`config.mk`:
```
export PLATFORM = ihp-sg13g2
export DESIGN_NAME = display_hdmi_vga_timing_det
export DESIGN_NICKNAME = d
export VERILOG_FILES = /design/src/rtl/display_hdmi_vga_timing_det.sv
export SDC_FILE = /design/constraint.sdc
export NUM_CORES = 1
export LEC_CHECK = 0
export ABC_AREA = 1
export BUFFER_PORTS_ARGS = -buffer_cell sg13g2_buf_2
export CORE_MARGIN = 24
export CORE_UTILIZATION = 59
export CTS_CLUSTER_DIAMETER = 150
export DETAILED_ROUTE_END_ITERATION = 7
export HOLD_SLACK_MARGIN = 0.02
export PLACE_DENSITY = 0.85
export SYNTH_ARGS = -nofsm -noshare
export SYNTH_HDL_FRONTEND = slang
export SYNTH_SLANG_ARGS = --single-unit
```
`constraint.sdc`:
```
create_clock -name in_pclk -period 6.4 [get_ports in_pclk]
set_clock_uncertainty 0.1 [all_clocks]
set_input_delay 1.28 -clock in_pclk [delete_from_list [all_inputs] [get_ports in_pclk]]
set_output_delay 1.28 -clock in_pclk [all_outputs]
set_load 0.005 [all_outputs]
```
`src/rtl/display_hdmi_vga_timing_det.sv`:
```
// Receive-side video timing detector.
// Recovers active-pixel coordinates from a raw HS/VS/DE stream, measures line
// and frame geometry, and reports lock once consecutive frames agree.
module display_hdmi_vga_timing_det #(
  parameter int PW          = 14,
  parameter int VW          = 12,
  parameter int LOCK_FRAMES = 3,
  parameter int SYNC_POL    = 0
) (
  input  logic          in_pclk,
  input  logic          in_rst,
  input  logic          in_hs,
  input  logic          in_vs,
  input  logic          in_de,
  output logic [PW-1:0] out_x,
  output logic [VW-1:0] out_y,
  output logic          out_de,
  output logic          out_sof,
  output logic          out_eol,
  output logic [PW-1:0] out_h_total,
  output logic [PW-1:0] out_h_active,
  output logic [VW-1:0] out_v_total,
  output logic [VW-1:0] out_v_active,
  output logic          out_locked,
  output logic          out_err
);

  localparam logic          POL    = (SYNC_POL != 0);
  localparam logic [PW-1:0] HMAX   = '1;
  localparam logic [2:0]    LOCK_N = 3'(LOCK_FRAMES);

  typedef enum logic [1:0] {
    S_SEARCH  = 2'd0,
    S_MEASURE = 2'd1,
    S_TRACK   = 2'd2
  } state_t;

  // Saturating increment for horizontal-width counters.
  function automatic logic [PW-1:0] sat_inc_h(input logic [PW-1:0] v);
    return (v == HMAX) ? v : v + 1'b1;
  endfunction

  // Saturating increment for the lock match counter.
  function automatic logic [2:0] sat_inc_m(input logic [2:0] v);
    return (v == LOCK_N) ? v : v + 1'b1;
  endfunction

  // Input registers: _p0 is the first capture, _p1 the edge-reference copy.
  logic hs_p0_q, vs_p0_q, de_p0_q;
  logic hs_p1_q, vs_p1_q, de_p1_q;

  // Coordinate path state and outputs.
  logic [PW-1:0] x_cnt_q;
  logic [VW-1:0] y_cnt_q;
  logic          de_p2_q, sof_p2_q, eol_p2_q;
  logic [PW-1:0] x_p2_q;
  logic [VW-1:0] y_p2_q;

  // Measurement state.
  logic [PW-1:0] h_cnt_q, h_len_q, dw_cnt_q, ref_w_q;
  logic          have_ref_q, incons_q;
  logic [VW-1:0] line_cnt_q, act_cnt_q;

  // Published values and FSM.
  state_t        state_q;
  logic [2:0]    match_q;
  logic [PW-1:0] h_tot_q, h_act_q;
  logic [VW-1:0] v_tot_q, v_act_q;
  logic          locked_q, err_q;

  // Edge events, all referenced to the _p0 sample.
  logic hs_start, vs_start, de_fall;
  assign hs_start = (hs_p0_q == POL) && (hs_p1_q != POL);
  assign vs_start = (vs_p0_q == POL) && (vs_p1_q != POL);
  assign de_fall  = de_p1_q && !de_p0_q;

  // Frame results as they stand including this cycle's events, so a line or
  // DE edge coincident with VS start is credited to the ending frame.
  logic [PW-1:0] h_len_d, h_act_d;
  logic [VW-1:0] v_tot_d, v_act_d;
  logic          w_mis, incons_d, h_sat_hit, same_geom;

  assign h_len_d   = hs_start ? sat_inc_h(h_cnt_q) : h_len_q;
  assign h_act_d   = have_ref_q ? ref_w_q : (de_fall ? dw_cnt_q : '0);
  assign v_tot_d   = line_cnt_q + {{(VW-1){1'b0}}, hs_start};
  assign v_act_d   = act_cnt_q + {{(VW-1){1'b0}}, de_fall};
  assign w_mis     = de_fall && have_ref_q && (dw_cnt_q != ref_w_q);
  assign incons_d  = incons_q || w_mis;
  assign h_sat_hit = !hs_start && (h_cnt_q == HMAX - 1'b1);
  assign same_geom = (h_len_d == h_tot_q) && (h_act_d == h_act_q) &&
                     (v_tot_d == v_tot_q) && (v_act_d == v_act_q) && !incons_d;

  // ---- stage p0/p1: input capture and edge reference ----
  // Register the raw syncs twice so edges are seen between the two copies.
  always_ff @(posedge in_pclk or posedge in_rst) begin
    if (in_rst) begin
      hs_p0_q <= 1'b0;
      vs_p0_q <= 1'b0;
      de_p0_q <= 1'b0;
      hs_p1_q <= 1'b0;
      vs_p1_q <= 1'b0;
      de_p1_q <= 1'b0;
    end else begin
      hs_p0_q <= in_hs;
      vs_p0_q <= in_vs;
      de_p0_q <= in_de;
      hs_p1_q <= hs_p0_q;
      vs_p1_q <= vs_p0_q;
      de_p1_q <= de_p0_q;
    end
  end

  // ---- stage p2: coordinate outputs ----
  // Pixel at _p1 is emitted with _p0 as one-cycle lookahead for end-of-line.
  always_ff @(posedge in_pclk or posedge in_rst) begin
    if (in_rst) begin
      x_cnt_q  <= '0;
      y_cnt_q  <= '0;
      de_p2_q  <= 1'b0;
      sof_p2_q <= 1'b0;
      eol_p2_q <= 1'b0;
      x_p2_q   <= '0;
      y_p2_q   <= '0;
    end else begin
      x_cnt_q  <= de_p1_q ? x_cnt_q + 1'b1 : '0;
      if (vs_start) begin
        y_cnt_q <= '0;
      end else if (de_fall) begin
        y_cnt_q <= y_cnt_q + 1'b1;
      end
      de_p2_q  <= de_p1_q;
      sof_p2_q <= de_p1_q && (x_cnt_q == '0) && (y_cnt_q == '0);
      eol_p2_q <= de_fall;
      x_p2_q   <= de_p1_q ? x_cnt_q : '0;
      y_p2_q   <= de_p1_q ? y_cnt_q : '0;
    end
  end

  // Line-level measurement: line period, DE width and per-frame reference.
  always_ff @(posedge in_pclk or posedge in_rst) begin
    if (in_rst) begin
      h_cnt_q    <= '0;
      h_len_q    <= '0;
      dw_cnt_q   <= '0;
      ref_w_q    <= '0;
      have_ref_q <= 1'b0;
      incons_q   <= 1'b0;
      line_cnt_q <= '0;
      act_cnt_q  <= '0;
    end else begin
      h_cnt_q  <= hs_start ? '0 : sat_inc_h(h_cnt_q);
      h_len_q  <= h_len_d;
      dw_cnt_q <= de_p0_q ? sat_inc_h(dw_cnt_q) : '0;
      if (vs_start) begin
        line_cnt_q <= '0;
        act_cnt_q  <= '0;
        ref_w_q    <= '0;
        have_ref_q <= 1'b0;
        incons_q   <= 1'b0;
      end else begin
        line_cnt_q <= v_tot_d;
        act_cnt_q  <= v_act_d;
        incons_q   <= incons_d;
        if (de_fall && !have_ref_q) begin
          ref_w_q    <= dw_cnt_q;
          have_ref_q <= 1'b1;
        end
      end
    end
  end

  // Lock FSM: publish geometry at frame boundaries and track stability.
  always_ff @(posedge in_pclk or posedge in_rst) begin
    if (in_rst) begin
      state_q  <= S_SEARCH;
      match_q  <= '0;
      h_tot_q  <= '0;
      h_act_q  <= '0;
      v_tot_q  <= '0;
      v_act_q  <= '0;
      locked_q <= 1'b0;
      err_q    <= 1'b0;
    end else begin
      err_q <= h_sat_hit || w_mis;
      if (vs_start) begin
        case (state_q)
          S_SEARCH: begin
            state_q <= S_MEASURE;
          end
          S_MEASURE: begin
            h_tot_q  <= h_len_d;
            h_act_q  <= h_act_d;
            v_tot_q  <= v_tot_d;
            v_act_q  <= v_act_d;
            match_q  <= '0;
            locked_q <= 1'b0;
            state_q  <= S_TRACK;
          end
          S_TRACK: begin
            if (same_geom) begin
              match_q  <= sat_inc_m(match_q);
              locked_q <= (sat_inc_m(match_q) == LOCK_N);
            end else begin
              h_tot_q  <= h_len_d;
              h_act_q  <= h_act_d;
              v_tot_q  <= v_tot_d;
              v_act_q  <= v_act_d;
              match_q  <= '0;
              locked_q <= 1'b0;
              err_q    <= 1'b1;
            end
          end
          default: begin
            state_q <= S_SEARCH;
          end
        endcase
      end
    end
  end

  assign out_x        = x_p2_q;
  assign out_y        = y_p2_q;
  assign out_de       = de_p2_q;
  assign out_sof      = sof_p2_q;
  assign out_eol      = eol_p2_q;
  assign out_h_total  = h_tot_q;
  assign out_h_active = h_act_q;
  assign out_v_total  = v_tot_q;
  assign out_v_active = v_act_q;
  assign out_locked   = locked_q;
  assign out_err      = err_q;

endmodule

```
==> results.yml, run 1 <==
cts:
  cts_made_buffers: 31
  clk_pin_slew_ns: 0.03
  clk_latency_ns: 0.30
  cts_resized: 0
  cts_buffer_depth: 3
  postCtsSetupBuffers: 0
  cts_tree: "done"
  cts_num_sinks: 202
  cts_root_buffer: "buf_8"
  htreeDepth: 2
  cts_hold_buf: 0
synth:
  synth_area_leader_cell: "dfrbpq_1"
  synth_comb_area_leader: "simple AND/OR/NAND/NOR gates"
  synth_xor_xnor_area_share_pct: 4.67
  ys_types: 30
  yosys-top-cells-count: "249 x nand2_1, 202 x dfrbpq_1, 147 x inv_1"
  ys_seq_area_share_pct: 54.9
  synth_top_area_share_pct: 54.9
  yosysMostFrequentCell: "nand2_1"
  avgSynthCellArea_um2: 15.7
  synth_area_um2: 18000
  synthFlopType: "dfrbpq_1"
  syn_inst: 1150
  ys_top_cells_by_area: "dfrbpq_1 55%, nand2_1 10%, nand3_1 5.1%"
  synth_compound_area_share_pct: 3.92
  synthSimpleGateAreaFrac_pct: 28.8
  synth_warnings: 1
  synth_nets: 1155
  ys_seq_elements: 202
  synth.area.mux_share_pct: 0
run_status:
  status: "completed"
sta:
  max_slew_margin_pct: 86.6
  fmax_mhz: 276
  tightest_slew_ns: 0.337
  tns_ns: 0
  rsz0062_at_grt: "no"
  hold_violations: 0
  drv_fanout: 0
  slew_violations: 0
  timing.final.crit_period_ns: 3.63
  fin_crit_sh_pct: 56.7
  finalSetupViolCount: 0
critical_path:
  crit_required_ns: 6.47
  setup.worst_path.start_class: "flop"
  worstPathMaxFanout: 8
  crit_type: "reg2reg"
  cp.arrival_ns: 3.70
  worst_setup_path_startpoint: "de_p1_q"
  critPathCaptureType: "flop"
  r2r-start: "de_p1_q"
global_routing:
  antenna_found_initial: 0
  grtUsageTotal_pct: 8.64
  grt_pass1_wl_mm: 51.4
  grt_pass1_vias: 8010
  grt_max_degree: 9
  overflow: 0
floorplan:
  dieArea_um2: 49700
  start_util_pct: 60.7
  fp-row-count: 45
  dieHeight_um: 223
  dieWidth_um: 223
  io_pins: 88
  tap_cells: 0
  core_um2: 29700
route:
  wl_metal3_mm: 13.7
  drt_iter0_drc: 412
  wl_per_cell_um: 24.5
  drc_errors: 0
  routed_wl_mm: 32.1
  first_pass_iters: 5
  wl_metal2_mm: 17.1
  wl_metal4_mm: 1.35
  ant_nets: 0
  via_count: 7895
  vias_per_cell: 6.03
pwr:
  powerDensity_nw_per_um2: 164
  power_uw: 3330
  ir_drop_v: 0.00250
  p_leak_uw: 0.724
cells_and_area:
  drive_above_1_share_pct: 14.0
  layout.cells.non_filler: 1310
  antennaDiodeCount: 0
  multi_input_area_um2: 6740
  seq_area_um2: 9900
  final_nets: 1314
  post-route-util_pct: 68.2
  fill_cells: 1362
  syn2layout_area_growth_pct: 12.3
place:
  dp_hpwl_mm: 24.9
  gp_congestion: 0.484
  placed_cells: 1276
  port_buffers: 87
run:
  max-cap-violations: 0
hold_path:
  hold_path.class: "reg2reg"
  hold_path_startpoint: "vs_p0_q"
-- kinds of logic after synthesis --
group,count (synthesis)
AND/OR/NAND/NOR,626
flip-flops,202
AO/OA/AOI/OAI,74
buffers and inverters,190
XOR/XNOR,58
-- sequential cells by signal, indices dropped and copies added (netlist names), 2 cells and up --
name	cells
ref_w_q	14
h_len_q	14
line_cnt_q	12
out_h_active	14
out_v_total	12
out_h_total	14
state_q	2
y_cnt_q	12
match_q	3
dw_cnt_q	14
h_cnt_q	14
out_y	12
x_cnt_q	14
out_v_active	12
act_cnt_q	12
out_x	14
-- power by group --
group,internal (uW),switching (uW)
logic,139,197
clock network,711,357
registers,1860,63.7
-- routing by layer --
| metal | part of all wire [%] | GRT usage (%) | vias to the layer above |
|---|---|---|---|
| Metal1 | - | - | 4079 |
| Metal2 | 53 | 21.9 | 3584 |
| Metal3 | 43 | 13.4 | 230 |
| Metal4 | 4.2 | 0.215 | 2 |
| Metal5 | 0 | 0 | - |
-- through the flow --
| stage | setup WS (ns) | cell area (um2) | hold WS (ns) |
|---|---|---|---|
| after floorplan | 1.39 | 18000 | 0.0931 |
| after global placement | 3.08 | 18800 | 0.101 |
| after detailed placement | 2.85 | 18800 | 0.104 |
| after CTS | 2.83 | 20300 | 0.111 |
| after global routing | 2.38 | 20300 | 0.120 |
| final | 2.77 | 20300 | 0.107 |
-- worst max-delay path: stages (launching register included) --
cell and delay [ns]:
dfrbpq_1 0.18, buf_1 0.17, buf_1 0.20, inv_1 0.09, nor2_2 0.12, nand2_1 0.20, buf_1 0.20, o21ai_1 0.19
xor2_1 0.10, nor2_1 0.07, nand2_1 0.07, nor2_1 0.06, nand2_1 0.05, nor2_1 0.06, nand2_1 0.07, nor2_1 0.09
nand3_1 0.12, nor3_2 0.11, nand3_1 0.23, nand2_2 0.18, buf_1 0.24, buf_1 0.22, buf_1 0.25, nand2_2 0.08
nand2_1 0.04
-- final timing paths --
| path | to | slack [ns] | cells after the start |
|---|---|---|---|
| worst max-delay path | out_h_active[2] | 2.77 | 24 |
| worst min-delay path | vs_p1_q | 0.11 | 0 |
| worst max register to register | out_h_active[2] | 2.77 | 24 |
| worst min register to register | vs_p1_q | 0.11 | 0 |
| max in group asynchronous | out_v_active[2] | 3.54 | 8 |
| min in group asynchronous | out_sof | 1.20 | 2 |
-- cell usage in the layout (no fill, tap or decap), drive strengths merged --
cell,n
a21o,5
a21oi,37
a221oi,2
a22oi,4
and2,1
and3,2
buf,202
dfrbpq,202
inv,148
nand2,304
nand2b,22
nand3,102
nand4,13
nor2,121
nor2b,16
nor3,38
nor4,5
o21ai,26
or4,2
xnor2,32
xor2,26
-- cell type report --
type	count	share of cell area, %
repair buffers	168	6.80
multi-input cells	758	33.3
flip-flops and latches	202	48.8
inverters	148	4.04
clock buffers	34	7.07
Note: power is estimated with default switching activity, not from simulation.
==> run 2: changes to the inputs <==
- clock period: 6.4 -> 3.72 ns (I/O delays scaled with it)
==> results.yml, run 2 (synthesized netlist as in run 1, its figures left out) <==
floorplan:
  dieHeight_um: 223
  core_um2: 29700
  io_pins: 88
  fp-row-count: 45
  dieArea_um2: 49700
  tap_cells: 0
  start_util_pct: 60.7
  dieWidth_um: 223
critical_path:
  path_buf_inv: 6
  r2r-start: "de_p1_q"
  crit_required_ns: 3.80
  worstPathMaxFanout: 8
  cpPeakStageDelay_ns: 0.27
  crit_chain: "buf_1 -> inv_1 -> nor2_2 -> nand2_1 -> o21ai_1 -> xor2_1 -> nor2_1 -> nand2_1 -> nor2_1 -> nand2_1 -> nor2_1 -> nand2_1 -> nor2_1 -> nand3_1 -> nor3_2 -> nand3_1 -> buf_1 -> buf_1 -> buf_1 -> buf_1 -> nand3_1 -> nand2_1"
  reg2reg_slack_ns: 0.60
  cp_top_family: "simple AND/OR/NAND/NOR gates"
  ff2ff_path_depth: 22
  cp_slowest_cell: "o21ai_1"
  crit_type: "reg2reg"
  r2r_end: "out_h_total[11]"
  setup.worst_path.start_class: "flop"
  cp.arrival_ns: 3.20
  critPathCaptureType: "flop"
sta:
  finalSetupViolCount: 0
  drv_fanout: 0
  fmax_mhz: 320
  rsz0062_at_grt: "no"
  max_slew_margin_pct: 86.8
  fin_crit_sh_pct: 83.9
  timing.final.crit_period_ns: 3.12
  tns_ns: 0
  tightest_slew_ns: 0.332
  hold_violations: 0
  slew_violations: 0
route:
  routed_wl_mm: 33.1
  via_count: 7830
  drt_iter0_drc: 452
  wl_per_cell_um: 25.2
  vias_per_cell: 5.96
  drc_errors: 0
  ant_nets: 0
  first_pass_iters: 4
cells_and_area:
  final_nets: 1318
  antennaDiodeCount: 0
  drive_above_1_share_pct: 14.1
  final_common_cell: "nand2_1"
  mostFrequentLayoutCells: "249 x nand2_1, 202 x dfrbpq_1, 146 x inv_1"
  syn2layout_area_growth_pct: 12.5
  fill_cells: 1399
global_routing:
  antenna_found_initial: 0
  grt_pass1_vias: 7797
  grt_pass1_wl_mm: 51.9
  grt_max_degree: 9
  overflow: 0
  grtUsageTotal_pct: 8.88
place:
  dp_hpwl_mm: 25.0
  port_buffers: 87
  gp_congestion: 0.495
cts:
  cts_made_buffers: 31
  postCtsSetupBuffers: 0
  htreeDepth: 2
  cts_buffer_depth: 3
  cts_num_sinks: 202
  clk_latency_ns: 0.31
  cts_root_buffer: "buf_8"
  clk_pin_slew_ns: 0.03
  cts_tree: "done"
  cts_hold_buf: 0
  cts_resized: 0
pwr:
  power_uw: 5750
  p_leak_uw: 0.716
  ir_drop_v: 0.00650
  powerDensity_nw_per_um2: 283
run:
  max-cap-violations: 0
hold_path:
  holdPathEnd: "vs_p1_q"
  hold_path.class: "reg2reg"
  hold_path_startpoint: "vs_p0_q"
  hold_depth: 0
run_status:
  status: "completed"
## run 2: cell count changes in the layout (fill, tap and decap cells not counted), sizes merged
cell / before / now
buf: 202 / 206
## run 2: report_power, final
part | switching (uW) | total [uW] | internal, uW
clock network | 636 | 1860 | 1220
registers | 111 | 3300 | 3190
logic | 348 | 588 | 240
total | 1100 | 5750 | 4660
## run 2: layer usage
layer / share of wire [%] / track usage (%) / routed length [um]
Metal2: 55 / 23.3 / 18200
Metal4: 4.0 / 0.251 / 1310
Metal5: 0.012 / 0 / 4
Metal3: 41 / 13.1 / 13600
## run 2: worst max path at each step
stage,startpoint,to,slack (ns),cells after the start
final,de_p1_q,out_h_total[11],0.60,22
after global routing,de_p1_q,out_h_total[11],0.29,22
after CTS,de_p1_q,out_h_total[11],0.66,22
after detailed placement,de_p1_q,out_h_total[11],0.68,22
after global placement,de_p1_q,out_h_total[5],0.80,22
after floorplan,in_rst,act_cnt_q[0],0.93,1
## run 2: layout make-up
class | instances | area (um2) | area share (%)
flip-flops and latches | 202 | 9900 | 48.7
multi-input cells | 758 | 6740 | 33.2
clock buffers | 34 | 1430 | 7.06
repair buffers | 172 | 1410 | 6.94
inverters | 148 | 820 | 4.04
## run 2: metrics by stage
step	hold slack [ns]	instances	area [um2]	util (%)	worst slack, ns
finish	0.118	1314	20300	68.3	0.598
global route	0.143	1314	20300	68.3	0.292
CTS	0.124	1314	20300	68.3	0.659
detailed placement	0.102	1280	18900	63.5	0.684
global placement	0.0987	1280	18900	63.5	0.797
floorplan	0.0931	1150	18000	-	0.930
## run 2: worst reg2reg max path, stage delays in order, from the launching register on
cell      delay (ns)
dfrbpq_1        0.20
buf_1           0.16
inv_1           0.09
nor2_2          0.15
nand2_1         0.23
o21ai_1         0.27
xor2_1          0.14
nor2_1          0.08
nand2_1         0.07
nor2_1          0.06
nand2_1         0.05
nor2_1          0.07
nand2_1         0.06
nor2_1          0.10
nand3_1         0.11
nor3_2          0.11
nand3_1         0.13
buf_1           0.17
buf_1           0.18
buf_1           0.17
buf_1           0.17
nand3_1         0.07
nand2_1         0.06
==> run 3: changes to the inputs <==
- clock period: 3.72 -> 3.1 ns (I/O delays scaled with it)
==> results.yml, run 3 (synthesized netlist as in run 1, its figures left out) <==
run_status:
  status: "completed"
cts:
  cts_buffer_depth: 3
  clk_pin_slew_ns: 0.03
  cts_made_buffers: 31
  htreeDepth: 2
  clk_latency_ns: 0.30
  cts_tree: "done"
  cts_root_buffer: "buf_8"
  cts_num_sinks: 202
cells_and_area:
  final_nets: 1321
  seq_area_um2: 9900
  postLayoutCellArea_um2: 20400
  multi_input_area_um2: 6740
  fill_cells: 1387
  mostFrequentLayoutCells: "249 x nand2_1, 202 x dfrbpq_1, 146 x inv_1"
  drive_above_1_share_pct: 14.4
  antennaDiodeCount: 0
  syn2layout_area_growth_pct: 12.8
  final_common_cell: "nand2_1"
place:
  port_buffers: 87
  place_area_um2: 18900
  gp_congestion: 0.493
  pre_cts_slack_ns: 0.204
  dp_hpwl_mm: 24.8
route:
  wl_per_cell_um: 24.4
  drc_errors: 0
  wl_metal2_mm: 17.7
  routed_wl_mm: 32.2
  drt_iter0_drc: 445
  via_count: 7823
  ant_nets: 0
  wl_metal3_mm: 13.2
  vias_per_cell: 5.94
  first_pass_iters: 4
  wl_metal4_mm: 1.29
critical_path:
  critPathCaptureType: "flop"
  worstPathMaxFanout: 8
  worst_setup_path_startpoint: "de_p1_q"
  setup.worst_path.start_class: "flop"
  crit_type: "reg2reg"
  cp.arrival_ns: 2.91
  r2r-start: "de_p1_q"
  crit_required_ns: 3.18
sta:
  finalSetupViolCount: 0
  tightest_slew_ns: 0.283
  hold_violations: 0
  slew_violations: 0
  fin_ws_ns: 0.271
  fin_crit_sh_pct: 91.2
  drv_fanout: 0
  max_slew_margin_pct: 88.7
  holdWs_ns: 0.119
  timing.final.crit_period_ns: 2.83
  fmax_mhz: 354
floorplan:
  start_util_pct: 60.7
  dieHeight_um: 223
  tap_cells: 0
  io_pins: 88
  core_um2: 29700
  dieWidth_um: 223
  dieArea_um2: 49700
  fp-row-count: 45
global_routing:
  grt_pass1_wl_mm: 51.7
  grtUsageTotal_pct: 8.70
  overflow: 0
  grt_max_degree: 9
  antenna_found_initial: 0
  grt_pass1_vias: 7879
pwr:
  powerDensity_nw_per_um2: 338
  ir_drop_v: 0.00459
  p_leak_uw: 0.711
hold_path:
  hold_path.class: "reg2reg"
  hold_path_startpoint: "vs_p0_q"
run:
  max-cap-violations: 0
==> run 3: cell types whose count changed in the layout (fill, tap and decap cells not counted), sizes merged <==
cell and change:
buf +3
==> run 3: power by group <==
group | switching, uW | internal [uW] | total (uW)
logic | 408 | 294 | 702
registers | 135 | 3830 | 3970
clock network | 748 | 1470 | 2220
==> run 3: repair_timing <==
item / CTS / global route
setup buffers: 0 / 1
resized for setup: 0 / 2
hold buffers: 0 / 0
setup endpoints to repair: 0 / 46
==> run 3: cell type report <==
type | instances | share of cell area [%]
clock buffer | 34 | 7.04
timing repair buffer | 175 | 7.17
multi-input combinational | 758 | 33.1
sequential | 202 | 48.6
inverter | 148 | 4.03
==> run 3: worst max-delay path: stages, from the launching register on <==
cell	delay, ns
dfrbpq_1	0.21
buf_1	0.19
inv_1	0.09
nor2_2	0.15
nand2_1	0.13
o21ai_1	0.23
xor2_1	0.11
nor2_1	0.07
nand2_1	0.05
nor2_1	0.06
nand2_1	0.07
nor2_1	0.08
nand2_1	0.06
nor2_1	0.11
nand3_1	0.11
nor3_2	0.10
nand3_1	0.09
buf_4	0.10
buf_1	0.12
buf_1	0.14
buf_1	0.16
nand3_1	0.06
nand2_1	0.06
==> run 3: worst paths after layout <==
path / end / slack [ns] / depth (start not counted)
setup reg to reg: out_h_total[5] / 0.27 / 22
hold reg to reg: vs_p1_q / 0.12 / 0
hold / removal: vs_p1_q / 0.12 / 0
min in group asynchronous: vs_p1_q / 0.63 / 3
setup / recovery: out_h_total[5] / 0.27 / 22
max in group asynchronous: out_v_total[4] / 1.56 / 5
==> run 3: routing by layer <==
metal,GRT usage [%],vias up,share of wire [%]
Metal4,0.0447,2,4.0
Metal5,0,-,0.0031
Metal3,13.0,250,41
Metal2,22.9,3471,55
Metal1,-,4100,-
==> run 3: per-stage QoR <==
| stage | setup TNS [ns] | util, % | instances | total power, uW |
|---|---|---|---|---|
| after global routing | -0.00599 | 68.5 | 1317 | 7090 |
| after detailed placement | 0 | 63.6 | 1282 | 4700 |
| after floorplan | 0 | - | 1150 | 4490 |
| after CTS | 0 | 68.4 | 1316 | 6910 |
| after global placement | 0 | 63.6 | 1282 | 4670 |
| final | 0 | 68.5 | 1317 | 6890 |
